<file path="src/rtl/oven_ctrl_fsm.sv">
// oven_ctrl_fsm
//   Control stage directly downstream of the countdown timer. Conditions the
//   start/stop buttons and the door sensor, sequences IDLE/COOK/PAUSE/DONE,
//   drives the timer count enable (mag_on) and its synchronous clear, and
//   produces a fixed-length done alert.
//
// Parameters
//   BEEP_CYCLES : cycles done_beep stays high in DONE (1..255)
//   CNT_W       : beep counter width, 2**CNT_W > BEEP_CYCLES
//
// Ports
//   clk         in   system clock, rising edge
//   clrn        in   synchronous active-low reset
//   startn      in   start button, active-low, asynchronous
//   stopn       in   stop/cancel button, active-low, asynchronous
//   door_closed in   door sensor, 1 = closed, asynchronous
//   timer_zero  in   timer count is 0:00 (same clock domain)
//   mag_on      out  magnetron on / timer count enable
//   timer_clrn  out  one-cycle active-low timer clear
//   load_ok     out  keypad may load the timer (IDLE only)
//   done_beep   out  done alert
//   state       out  IDLE=00 COOK=01 PAUSE=10 DONE=11
module oven_ctrl_fsm #(
   parameter int unsigned BEEP_CYCLES = 8,
   parameter int unsigned CNT_W       = 8
) (
   input  logic       clk,
   input  logic       clrn,
   input  logic       startn,
   input  logic       stopn,
   input  logic       door_closed,
   input  logic       timer_zero,
   output logic       mag_on,
   output logic       timer_clrn,
   output logic       load_ok,
   output logic       done_beep,
   output logic [1:0] state
);

   typedef enum logic [1:0] {
      IDLE  = 2'b00,
      COOK  = 2'b01,
      PAUSE = 2'b10,
      DONE  = 2'b11
   } state_t;

   localparam logic [CNT_W-1:0] BEEP_LOAD = CNT_W'(BEEP_CYCLES);
   localparam logic [CNT_W-1:0] CNT_ONE   = CNT_W'(1);

   state_t           st, st_nxt;
   logic [CNT_W-1:0] beep_cnt, cnt_nxt;
   logic             clr_nxt;

   logic start_s1, start_s2, start_s3;
   logic stop_s1,  stop_s2,  stop_s3;
   logic door_s1,  door_s2;
   logic start_ev, stop_ev;

   // Buttons reset to "released" so reset itself cannot look like a press;
   // the door resets to "open" so nothing can cook until it is seen closed.
   always_ff @(posedge clk) begin
      if (!clrn) begin
         start_s1 <= 1'b1;
         start_s2 <= 1'b1;
         start_s3 <= 1'b1;
         stop_s1  <= 1'b1;
         stop_s2  <= 1'b1;
         stop_s3  <= 1'b1;
         door_s1  <= 1'b0;
         door_s2  <= 1'b0;
      end else begin
         start_s1 <= startn;
         start_s2 <= start_s1;
         start_s3 <= start_s2;
         stop_s1  <= stopn;
         stop_s2  <= stop_s1;
         stop_s3  <= stop_s2;
         door_s1  <= door_closed;
         door_s2  <= door_s1;
      end
   end

   // Falling-edge detect: one pulse per press, a held button is silent.
   assign start_ev = start_s3 & ~start_s2;
   assign stop_ev  = stop_s3  & ~stop_s2;

   always_comb begin
      st_nxt  = st;
      cnt_nxt = beep_cnt;
      clr_nxt = 1'b0;
      case (st)
         IDLE: begin
            if (stop_ev)
               clr_nxt = 1'b1;
            else if (start_ev && door_s2 && !timer_zero)
               st_nxt = COOK;
         end
         COOK: begin
            // Expiry beats door/stop so the alert is never lost.
            if (timer_zero) begin
               st_nxt  = DONE;
               cnt_nxt = BEEP_LOAD;
            end else if (!door_s2 || stop_ev) begin
               st_nxt = PAUSE;
            end
         end
         PAUSE: begin
            if (stop_ev) begin
               st_nxt  = IDLE;
               clr_nxt = 1'b1;
            end else if (timer_zero) begin
               st_nxt = IDLE;
            end else if (start_ev && door_s2) begin
               st_nxt = COOK;
            end
         end
         DONE: begin
            // <= 1 rather than == 1 so a zero count can never strand us here.
            if (stop_ev || beep_cnt <= CNT_ONE) begin
               st_nxt  = IDLE;
               cnt_nxt = '0;
            end else begin
               cnt_nxt = beep_cnt - CNT_ONE;
            end
         end
         default: st_nxt = IDLE;
      endcase
   end

   // Outputs are registered from the next state so they switch on the same
   // edge as the state register, with no path from the raw inputs.
   always_ff @(posedge clk) begin
      if (!clrn) begin
         st         <= IDLE;
         beep_cnt   <= '0;
         mag_on     <= 1'b0;
         timer_clrn <= 1'b1;
         load_ok    <= 1'b1;
         done_beep  <= 1'b0;
      end else begin
         st         <= st_nxt;
         beep_cnt   <= cnt_nxt;
         mag_on     <= (st_nxt == COOK);
         timer_clrn <= ~clr_nxt;
         load_ok    <= (st_nxt == IDLE);
         done_beep  <= (st_nxt == DONE);
      end
   end

   assign state = st;

endmodule

</file>
<file path="config.mk">
export PLATFORM = ihp-sg13g2
export DESIGN_NAME = oven_ctrl_fsm
export DESIGN_NICKNAME = d
export VERILOG_FILES = /design/src/rtl/oven_ctrl_fsm.sv
export SDC_FILE = /design/constraint.sdc
export NUM_CORES = 1
export LEC_CHECK = 0
export BUFFER_PORTS_ARGS = -buffer_cell sg13g2_buf_4
export CORE_MARGIN = 17
export CORE_UTILIZATION = 40
export CTS_CLUSTER_SIZE = 5
export DETAILED_ROUTE_END_ITERATION = 10
export SETUP_SLACK_MARGIN = 0.05
export SLEW_MARGIN = 5
export SYNTH_ARGS = -nofsm -noshare
export SYNTH_HDL_FRONTEND = slang
export SYNTH_SLANG_ARGS = --single-unit
</file>
<file path="constraint.sdc">
create_clock -name clk -period 1.4 [get_ports clk]
set_input_delay 0.14 -clock clk [delete_from_list [all_inputs] [get_ports clk]]
set_output_delay 0.14 -clock clk [all_outputs]
set_load 0.01 [all_outputs]
</file>
* Word-level counts from Yosys, hierarchy flattened
Cells that the tools add are included.
** Storage, ports and cells
- Bits in registers :: 22
- Bits in latches :: 0
- Bits in writable memories :: 0
- Memory bits (read-only) :: 0
- Input port bits :: 6
- Output and inout bits :: 6
- Word-level logic and storage cells :: 52
- Memories kept :: 0
** Operators by class
- Add/subtract/negate cells :: 1
- Multipliers :: 0
- Divide/modulo/power cells :: 0
- Magnitude comparators :: 1
- Equal/unequal tests :: 6
- Shifts and indexed selects :: 0
- Mux-type cells :: 14
- Bitwise gates (word level) :: 5
- Reduce and logical (&&, ||, !) cells :: 11
** Operator list (count)
- $mux 2 :: 8
- $mux 8 :: 2
- $pmux 8 s2 :: 1
- $le 8x1->1 const B :: 1
- $pmux 2 s4 :: 1
- $sub 8x1->8 const B :: 1
- $eq 2x2->1 const B :: 3
- $eq 2x1->1 const B :: 2
- $logic_not 2->1 :: 2
- $not 1->1 :: 3
- $and 1x1->1 :: 2
- $logic_and 1x1->1 :: 2
- $logic_not 1->1 :: 2
- $logic_or 1x1->1 :: 2
- $mux 1 :: 2
- $ne 2x2->1 const B :: 1
- $reduce_and 2->1 :: 1
- $reduce_bool 2->1 :: 1
- $reduce_or 2->1 :: 1

* Logic depth before layout (Yosys ltp)
Gate-level depths: netlist of run 1.
- Word-level depth :: 8
- Gate-level depth with buffers :: 5
- Depth with buffers taken out :: 4

* Least setup slack after synthesis of run 1
No wires, ideal clock.
- Path type :: register -> register
- From :: register st[0] (netlist: state[0])
- To :: register beep_cnt[5]
- Library setup time :: 0.138 ns
- Data arrival time :: 0.784 ns
- Required time :: 1.262 ns
- Setup slack :: 0.478 ns
- Stages on the path, launching flop included :: 6
- Path buffers :: 1
- Clock period less this slack :: 0.922 ns
- Cell sequence :: dfrbpq_1 nand2_1 a221oi_1 buf_4 nand2b_1 a221oi_1
** Between the ends
- Longest elaborated chain between the ends :: 3
- Elaborated cells on any way between the ends :: 6
- Those cells by class :: eq/ne: 3; mux: 1; reduce/logical: 2
** Ends and longest elaborated chain
- start, declared :: RTL line 50 : state_t st, st_nxt;
- start signal, assigned :: RTL line 141 : st <= st_nxt;
- $eq 2x1->1 or $eq 2x2->1 (tied branches) :: RTL line 91 : case (st)
- $ne 2x2->1 (no source line) or $reduce_bool 2->1 (tied branches)
- $reduce_and 2->1 (no source line)
- end signal, assigned :: RTL line 142 : beep_cnt <= cnt_nxt;
- end, declared :: RTL line 51 : logic [CNT_W-1:0] beep_cnt, cnt_nxt;
Several ways; a longest one is shown, not always the timed one.
A chain may end at the register's enable or synchronous reset.

* Worst setup path in the final report of run 1
Ends and elaborated chain as after synthesis.

==> results_dict.tcl, run 1 <==
set metrics [dict create \
    rsz0062_at_grt "no" \
    finalCritPeriodShare 0.772 \
    max-slew-margin-rel 0.882 \
    status "completed" \
    clock_latency_ps 200 \
    num_rows 17 \
    crit_path_cell_trace "nand2_1 > nor2_1 > nand3b_1 > a221oi_1" \
    grt_max_degree 9 \
    first_global_vias 800 \
    drtIter0Drc 58 \
    syn2layout_area_growth_pct 20.3 \
    tap_cells 0 \
    synth_top_area_frac 0.579 \
    slew_viol_final 0 \
    yosysUniqueCellTypes 22 \
    place_area_um2 2170 \
    avgRoutedWirePerCell_um 18.4 \
    worst_pin_slew_ps 296 \
    cts_tree "done" \
    critical_path.max_fanout 8 \
    drive_gt1_frac 0.138 \
    critPathLaunch "state[0]" \
    start_kind "register" \
    htreeDepth 2 \
    port_buffers 11 \
    postLayoutCellArea_um2 2240 \
    clk_pin_slew_worst_paths_ps 70 \
    ys_warn_count 1 \
    cts.path.max_buffers 2 \
    finalSetupViolations 0 \
    worstHoldPathType "in -> reg" \
    period_minus_slack_ps 1080 \
    setup-tns-final_ps 0 \
    maxCapViolCount 0 \
    power_leakage_nw 139 \
    viasPerCell 5.54 \
    grt-ovfl-total 0 \
    min_from "door_closed" \
    cp_data_arrival_time_ps 1150 \
    power_density_nw_per_um2 480 \
    diodes 0 \
    cts_hold_buf 0 \
    synthCells 104 \
    initial_utilization 0.428 \
    via_count 804 \
    drc 0 \
    antenna_found_initial 0 \
    synth.avg_cell_area_um2 17.9 \
    syn-cell-area_um2 1860 \
    worst-endpoint-required_ps 1470 \
    cts_sinks 22 \
    postRouteAntennaNets 0 \
    max_freq_mhz 925 \
    end_kind "register" \
    timing.rr.start "state[0]" \
    dr.pass1.iters 4 \
    dp_hpwl_mm 1.96 \
    die-height_um 102 \
    track_usage 0.0402 \
    yosys-top-cells-area "dfrbpq_1 (58%), a21oi_1 (4.9%), nand2b_1 (4.9%)" \
    io_pins 12 \
    yosysTopAreaCell "dfrbpq_1" \
    cp_top_family "simple AND/OR/NAND/NOR gates" \
    synthFlopType "dfrbpq_1" \
    vdd_drop_max_v 0.00232 \
    skew_ps 10.5 \
    synth_seq_cells 22 \
    seq_area_frac_synth 0.579 \
    cts_buffers 5 \
    drv_fanout 0 \
    cp_slowest_cell "dfrbpq_1" \
    critPathKind "reg -> reg" \
    routed_wl_mm 2.66 \
    grt_first_pass_wirelength_mm 4.49 \
    finalWeightedCongestion 0.458 \
    nNetsFinal 151 \
    die_area_um2 10400 \
    core_area_um2 4350 \
    hold_viol_final 0 \
    fp.dieW_um 102 \
    critPathBufInv 0 \
    crit_path_max_incr_delay_ps 260 \
    root_buffer "buf_2" \
]
-- stage by stage --
| step | std cells | setup WS (ps) | power [mW] | util | hold slack, ps |
|---|---|---|---|---|---|
| final | 145 | 319 | 1.07 | 0.515 | 91.3 |
| after global routing | 145 | 187 | 1.11 | 0.515 | 55.5 |
| after CTS | 143 | 208 | 1.09 | 0.511 | 83.0 |
| after detailed placement | 136 | 232 | 0.881 | 0.498 | 253 |
| after global placement | 136 | 283 | 0.880 | 0.498 | 251 |
| after floorplan | 125 | 478 | 0.865 | - | 226 |
-- routing by layer --
metal | GRT usage | up-vias | wire, um
Metal3 | 0.0600 | 22 | 1160
Metal4 | 0 | 0 | 115
Metal1 | - | 440 | -
Metal2 | 0.107 | 342 | 1390
Metal5 | 0 | - | 0
-- path summary, 6_finish.rpt --
path / end / cells after the start / slack, ps
min reg2reg: door_s2 / 1 / 270
max: beep_cnt[5] / 4 / 320
min: door_s1 / 2 / 90
max reg2reg: beep_cnt[5] / 4 / 320
-- final cells by class --
| cell class | count | area (um2) |
|---|---|---|
| fill | 261 | 2110 |
| timing repair buffer | 15 | 191 |
| clock buffer | 5 | 45.4 |
| multi-input combinational | 74 | 728 |
| inverter | 5 | 27.2 |
| clock inverter | 2 | 10.9 |
| tie | 22 | 160 |
| sequential | 22 | 1080 |
-- what timing repair did --
item                                    CTS  global route
gates resized for setup                   0             0
setup buffers                             0             2
endpoints found under the setup margin    0             1
-- worst register-to-register path: stages, from the launching register on --
cell and delay [ps]:
dfrbpq_1 260, nand2_1 150, nor2_1 200, nand3b_1 170
a221oi_1 150
-- registers in the layout (all words and copies together), names as in the netlist --
| name | flops |
|---|---|
| beep_cnt | 8 |
| done_beep | 1 |
| door_s1 | 1 |
| door_s2 | 1 |
| load_ok | 1 |
| mag_on | 1 |
| start_s1 | 1 |
| start_s2 | 1 |
| start_s3 | 1 |
| state | 2 |
| stop_s1 | 1 |
| stop_s2 | 1 |
| stop_s3 | 1 |
| timer_clrn | 1 |
-- cell usage after synthesis, drive strengths merged (2+ instances only) --
cell type / count
dfrbpq: 22
a21oi: 10
nand2b: 10
nor2: 8
o21ai: 8
nor2b: 6
and2: 5
inv: 5
nand2: 5
a221oi: 4
nand3b: 4
nor3: 4
nor4: 3
a21o: 2
buf: 2
nand3: 2
nand4: 2
-- cells by family after synthesis --
logic type,share of synthesized area
AO/OA/AOI/OAI,0.138
buffers and inverters,0.0263
flip-flops,0.579
other,0.00390
AND/OR/NAND/NOR,0.252
-- layout by cell type (no fill, tap or decap), drive strengths merged, types with 3 or more instances in the layout --
cell | netlist | routed
nor2b | 6 | 6
buf | 2 | 20
nand2 | 5 | 5
inv | 5 | 7
dfrbpq | 22 | 22
nand3b | 4 | 4
nand2b | 10 | 10
nor3 | 4 | 4
a21oi | 10 | 10
nor2 | 8 | 8
tiehi | 1 | 22
and2 | 5 | 5
nor4 | 3 | 3
o21ai | 8 | 8
a221oi | 4 | 4
-- report_power, final --
| part | total (mW) | switching [mW] | internal [mW] |
|---|---|---|---|
| Combinational | 0.0354 | 0.0198 | 0.0156 |
| Clock | 0.208 | 0.132 | 0.0757 |
| Sequential | 0.831 | 0.00250 | 0.829 |
No activity file was read; power rests on OpenSTA's default activity.
==> run 2: changes to the inputs <==
--- a/config.mk
+++ b/config.mk
@@ -5,6 +5,7 @@
 export SDC_FILE = /design/constraint.sdc
 export NUM_CORES = 1
 export LEC_CHECK = 0
+export ABC_AREA = 1
 export BUFFER_PORTS_ARGS = -buffer_cell sg13g2_buf_4
 export CORE_MARGIN = 17
 export CORE_UTILIZATION = 40
==> constraint.sdc (replaced) <==
create_clock -name clk -period 1.1 [get_ports clk]
set_input_delay 0.11 -clock clk [delete_from_list [all_inputs] [get_ports clk]]
set_output_delay 0.11 -clock clk [all_outputs]
set_load 0.01 [all_outputs]
==> results_dict.tcl, run 2 <==
set metrics [dict create \
    dp_cells 152 \
    cp_data_arrival_time_ps 1040 \
    root_buffer "buf_2" \
    metal4WireLength_um 79 \
    cts_sinks 22 \
    worst_pin_slew_ps 287 \
    critPathKind "reg -> reg" \
    synth_compound_area_frac 0.0792 \
    place_area_um2 2160 \
    sw_frac_of_total 0.139 \
    drt-metal2-wl_mm 1.38 \
    synth_comb_area_leader "simple AND/OR/NAND/NOR gates" \
    synth.most_common_cell "nand2_1" \
    dp_hpwl_mm 1.99 \
    yosysTopAreaCell "dfrbpq_1" \
    hold_viol_final 0 \
    holdWs_ps 51.8 \
    routed_wl_mm 2.58 \
    first_global_vias 726 \
    regArea_um2 1080 \
    nNetsFinal 167 \
    core_area_um2 4320 \
    rsz0062_at_grt "no" \
    io_pins 12 \
    timing.rr.start "beep_cnt[4]" \
    power_leakage_nw 139 \
    max-slew-margin-rel 0.886 \
    initial_utilization 0.424 \
    n_fill_cell 256 \
    wl_metal3_mm 1.12 \
    largest_reg_flops 8 \
    diodes 0 \
    crit_path_max_incr_delay_ps 210 \
    min_delay_path_depth 3 \
    skew_ps 3.73 \
    r2r_cells 6 \
    track_usage 0.0388 \
    netSwitchingPower_uw 189 \
    instances_no_fill 161 \
    synth-simple-area-share 0.257 \
    setup_ws_ps 129 \
    top_register "beep_cnt" \
    power_density_nw_per_um2 609 \
    status "completed" \
    via_count 781 \
    worstHoldEndpoint "door_s1" \
    vdd_drop_max_v 0.00384 \
    final_cell_mix "nand2_1 (28), tiehi (22), dfrbpq_1 (21)" \
    multi_input_area_um2 646 \
    finalCritPeriodShare 0.883 \
    drive_gt1_frac 0.118 \
    synth_top_area_frac 0.588 \
    finalSetupViolations 0 \
    rr_endpoint "mag_on" \
    synth.top_cells.by_count "nand2_1 (28), dfrbpq_1 (22), inv_1 (16), a21oi_1 (11), nor2_1 (11)" \
    worstHoldPathType "in -> reg" \
    ys_warn_count 1 \
    p_total_mw 1.36 \
    start_kind "register" \
    setup-tns-final_ps 0 \
    crit_path_cell_trace "nor3_1 > nor2b_1 > nor2_1 > nand2_2 > nand2_1 > nor2_1" \
    internal_power_mw 1.17 \
    syn-cell-area_um2 1830 \
    port_buffers 11 \
    grt_first_pass_wirelength_mm 4.28 \
    yosysUniqueCellTypes 17 \
    clk_pin_slew_worst_paths_ps 60 \
    clock_latency_ps 190 \
    cts_tree "done" \
    power.share.combinational 0.031 \
    drv_fanout 0 \
    mostFrequentLayoutCell "nand2_1" \
    yosys-top-cells-area "dfrbpq_1 (59%), nand2_1 (11%), a21oi_1 (5.4%)" \
    period_minus_slack_ps 971 \
    synth_seq_cells 22 \
    fp.dieW_um 102 \
    finalWeightedCongestion 0.491 \
    die_area_um2 10300 \
    postLayoutCellArea_um2 2230 \
    drc 0 \
    critPathBufInv 0 \
    htreeDepth 2 \
    synthCells 118 \
    die-height_um 102 \
    cts.path.max_buffers 2 \
    cp_top_family "simple AND/OR/NAND/NOR gates" \
    avgRoutedWirePerCell_um 16.0 \
    cts_buffers 5 \
    synthFlopType "dfrbpq_1" \
    cts_hold_buf 0 \
    slew_viol_final 0 \
    tap_cells 0 \
    max_freq_mhz 1030 \
    critical_path.max_fanout 7 \
    p_clk_frac 0.190 \
    maxCapViolCount 0 \
    cp_slowest_cell "dfrbpq_1" \
    grt-ovfl-total 0 \
    postRouteAntennaNets 0 \
    min_from "door_closed" \
    seq_area_frac_synth 0.588 \
    grt_max_degree 9 \
    num_rows 17 \
    end_kind "register" \
    drtIter0Drc 32 \
    synth-xor-area-share 0.0158 \
    syn2layout_area_growth_pct 21.8 \
    antenna_found_initial 0 \
    synth.avg_cell_area_um2 15.5 \
    dr.pass1.iters 4 \
    muxShareOfSynthArea 0 \
    r2r_slack_ps 130 \
    viasPerCell 4.85 \
    fin_util 0.517 \
    worst-endpoint-required_ps 1170 \
    place_ws_ps 159 \
    crit_path_frequent_cell "nor2_1" \
    p_seq_frac 0.779 \
]
## run 2: what timing repair did
item,4_1_cts,5_1_grt
hold endpoints to repair,0,0
resized for setup,0,1
setup endpoints to repair,0,2
setup buffers,0,2
## run 2: cell families after synthesis
group | Yosys count
and+or+nand+nor | 59
DFF | 22
buffers and inverters | 18
AOI/OAI and AO/OA | 16
xor gates and xnor gates | 2
other | 1
## run 2: per-layer routing
metal / up-vias / global-route usage / part of all wire
Metal1: 449 / - / -
Metal2: 312 / 0.103 / 0.54
Metal3: 20 / 0.0585 / 0.43
Metal4: 0 / 0 / 0.031
Metal5: - / 0 / 0
## run 2: worst register-to-register path: stages (launching register included)
cell and delay, ps:
dfrbpq_1 210, nor3_1 150, nor2b_1 170, nor2_1 80
nand2_2 80, nand2_1 80, nor2_1 80
## run 2: worst max path at each step
stage	start	end	slack, ps	cells after the start
finish	beep_cnt[4]	mag_on	130	6
floorplan	state[1]	beep_cnt[1]	250	5
global placement	beep_cnt[1]	beep_cnt[6]	170	6
global route	beep_cnt[4]	mag_on	40	6
CTS	beep_cnt[3]	mag_on	140	8
detailed placement	beep_cnt[3]	mag_on	160	8
## run 2: final cells by class
type,instances,area share
inverters,17,0.0423
repair buffers,16,0.0878
multi-input cells,77,0.289
flip-flops and latches,22,0.484
tie cells,22,0.0715
clock inverters,2,0.00488
clock buffers,5,0.0203
## run 2: power groups by stage
stage / clock network (mW) / logic [mW] / registers, mW
final: 0.258 / 0.0427 / 1.06
after global routing: 0.306 / 0.0493 / 1.05
after CTS: 0.274 / 0.0420 / 1.06
after detailed placement: 0 / 0.0419 / 1.08
after global placement: 0 / 0.0411 / 1.08
after floorplan: 0 / 0.0231 / 1.08
==> run 3: changes to the inputs <==
--- a/config.mk
+++ b/config.mk
@@ -8,7 +8,7 @@
 export ABC_AREA = 1
 export BUFFER_PORTS_ARGS = -buffer_cell sg13g2_buf_4
 export CORE_MARGIN = 17
-export CORE_UTILIZATION = 40
+export CORE_UTILIZATION = 38
 export CTS_CLUSTER_SIZE = 5
 export DETAILED_ROUTE_END_ITERATION = 10
 export SETUP_SLACK_MARGIN = 0.05
==> results_dict.tcl, run 3 (synthesis results as in run 2) <==
set metrics [dict create \
    routed.top_layer "Metal4" \
    min_delay_path_depth 3 \
    period_minus_slack_ps 923 \
    fin_util 0.506 \
    finalSetupViolations 0 \
    metal4WireLength_um 53 \
    drive_gt1_frac 0.117 \
    largest_reg_flops 8 \
    finalCritPeriodShare 0.839 \
    vdd_drop_max_v 0.00502 \
    rsz0062_at_grt "no" \
    sw_frac_of_total 0.141 \
    core_area_um2 4440 \
    dp_hpwl_mm 2.05 \
    power_density_nw_per_um2 606 \
    start_kind "register" \
    power_leakage_nw 144 \
    skew_ps 3.93 \
    mostFrequentLayoutCell "nand2_1" \
    drc 0 \
    die-height_um 103 \
    diodes 0 \
    finalWeightedCongestion 0.470 \
    postRouteAntennaNets 0 \
    maxCapViolCount 0 \
    dr.pass1.iters 3 \
    grt_max_degree 9 \
    postLayoutCellArea_um2 2250 \
    grt_first_pass_wirelength_mm 4.54 \
    syn2layout_area_growth_pct 22.6 \
    max_freq_mhz 1080 \
    clock_latency_ps 190 \
    status "completed" \
    fp.dieW_um 103 \
    final_cell_mix "nand2_1 (28), tiehi (22), dfrbpq_1 (21)" \
    end_kind "register" \
    cts_hold_buf 0 \
    power.share.combinational 0.032 \
    place_area_um2 2170 \
    cts_buffers 5 \
    multi_input_area_um2 646 \
    regArea_um2 1080 \
    r2r_cells 8 \
    die_area_um2 10700 \
    cts_sinks 22 \
    max-slew-margin-rel 0.890 \
    first_global_vias 808 \
    grt-ovfl-total 0 \
    p_clk_frac 0.192 \
    antenna_found_initial 0 \
    avgRoutedWirePerCell_um 16.1 \
    initial_utilization 0.413 \
    hold_viol_final 0 \
    slew_viol_final 0 \
    drv_fanout 0 \
    p_total_mw 1.36 \
    routed_wl_mm 2.63 \
    critical_path.max_fanout 7 \
    cts_tree "done" \
    top_register "beep_cnt" \
    via_count 768 \
    htreeDepth 2 \
    port_buffers 11 \
    clk_pin_slew_worst_paths_ps 70 \
    netSwitchingPower_uw 192 \
    drt-metal2-wl_mm 1.43 \
    nNetsFinal 169 \
    cts.path.max_buffers 2 \
    viasPerCell 4.71 \
    holdWs_ps 60.2 \
    num_rows 17 \
    drtIter0Drc 49 \
    root_buffer "buf_2" \
    p_seq_frac 0.777 \
    wl_metal3_mm 1.14 \
    cp_data_arrival_time_ps 990 \
    internal_power_mw 1.17 \
    io_pins 12 \
    worst_pin_slew_ps 275 \
    worstHoldPathType "in -> reg" \
    worst-endpoint-required_ps 1170 \
    setup-tns-final_ps 0 \
    n_fill_cell 267 \
    tap_cells 0 \
    critPathKind "reg -> reg" \
    track_usage 0.0391 \
]
## run 3: path summary, 6_finish.rpt
kind                             endpoint        start  slack (ps)
worst max-delay path            done_beep  beep_cnt[2]         180
worst min-delay path              door_s1  door_closed          60
worst max register to register  done_beep  beep_cnt[2]         180
worst min register to register    door_s2      door_s1         270
## run 3: timing repair
item,in CTS,in global routing
gates resized for setup,0,1
setup buffers,0,3
endpoints found under the setup margin,0,2
## run 3: stage by stage
step           setup slack, ps  std cells
4_1_cts                    147        160
3_5_place_dp               176        153
5_1_grt                   55.1        163
3_3_place_gp               226        153
2_1_floorplan              250        139
6_report                   177        163
## run 3: worst max-delay path, cell delays in order, from the launching register on
cell and delay (ps):
dfrbpq_1 220, nor2_1 70, nand2_1 50, nor2b_1 40, nor2_1 100, nand2_2 120
nand2_1 50, nand2_1 90, nor2b_1 70
## run 3: layout make-up
type / instances / share of cell area
tie: 22 / 0.0711
multi-input combinational: 77 / 0.288
sequential: 22 / 0.481
clock buffer: 5 / 0.0202
clock inverter: 2 / 0.00485
inverter: 17 / 0.0420
timing repair buffer: 18 / 0.0937
## run 3: layer usage
layer   vias to the layer above  GRT usage
Metal1                      456          -
Metal4                        0          0
Metal3                        8     0.0615
Metal5                        -          0
Metal2                      304     0.0998
## run 3: power by group through the flow
stage / clock [mW] / combinational (mW) / sequential (mW)
after floorplan: 0 / 0.0231 / 1.08
after global placement: 0 / 0.0411 / 1.08
after detailed placement: 0 / 0.0422 / 1.08
after CTS: 0.278 / 0.0423 / 1.06
after global routing: 0.309 / 0.0493 / 1.05
final: 0.261 / 0.0429 / 1.06
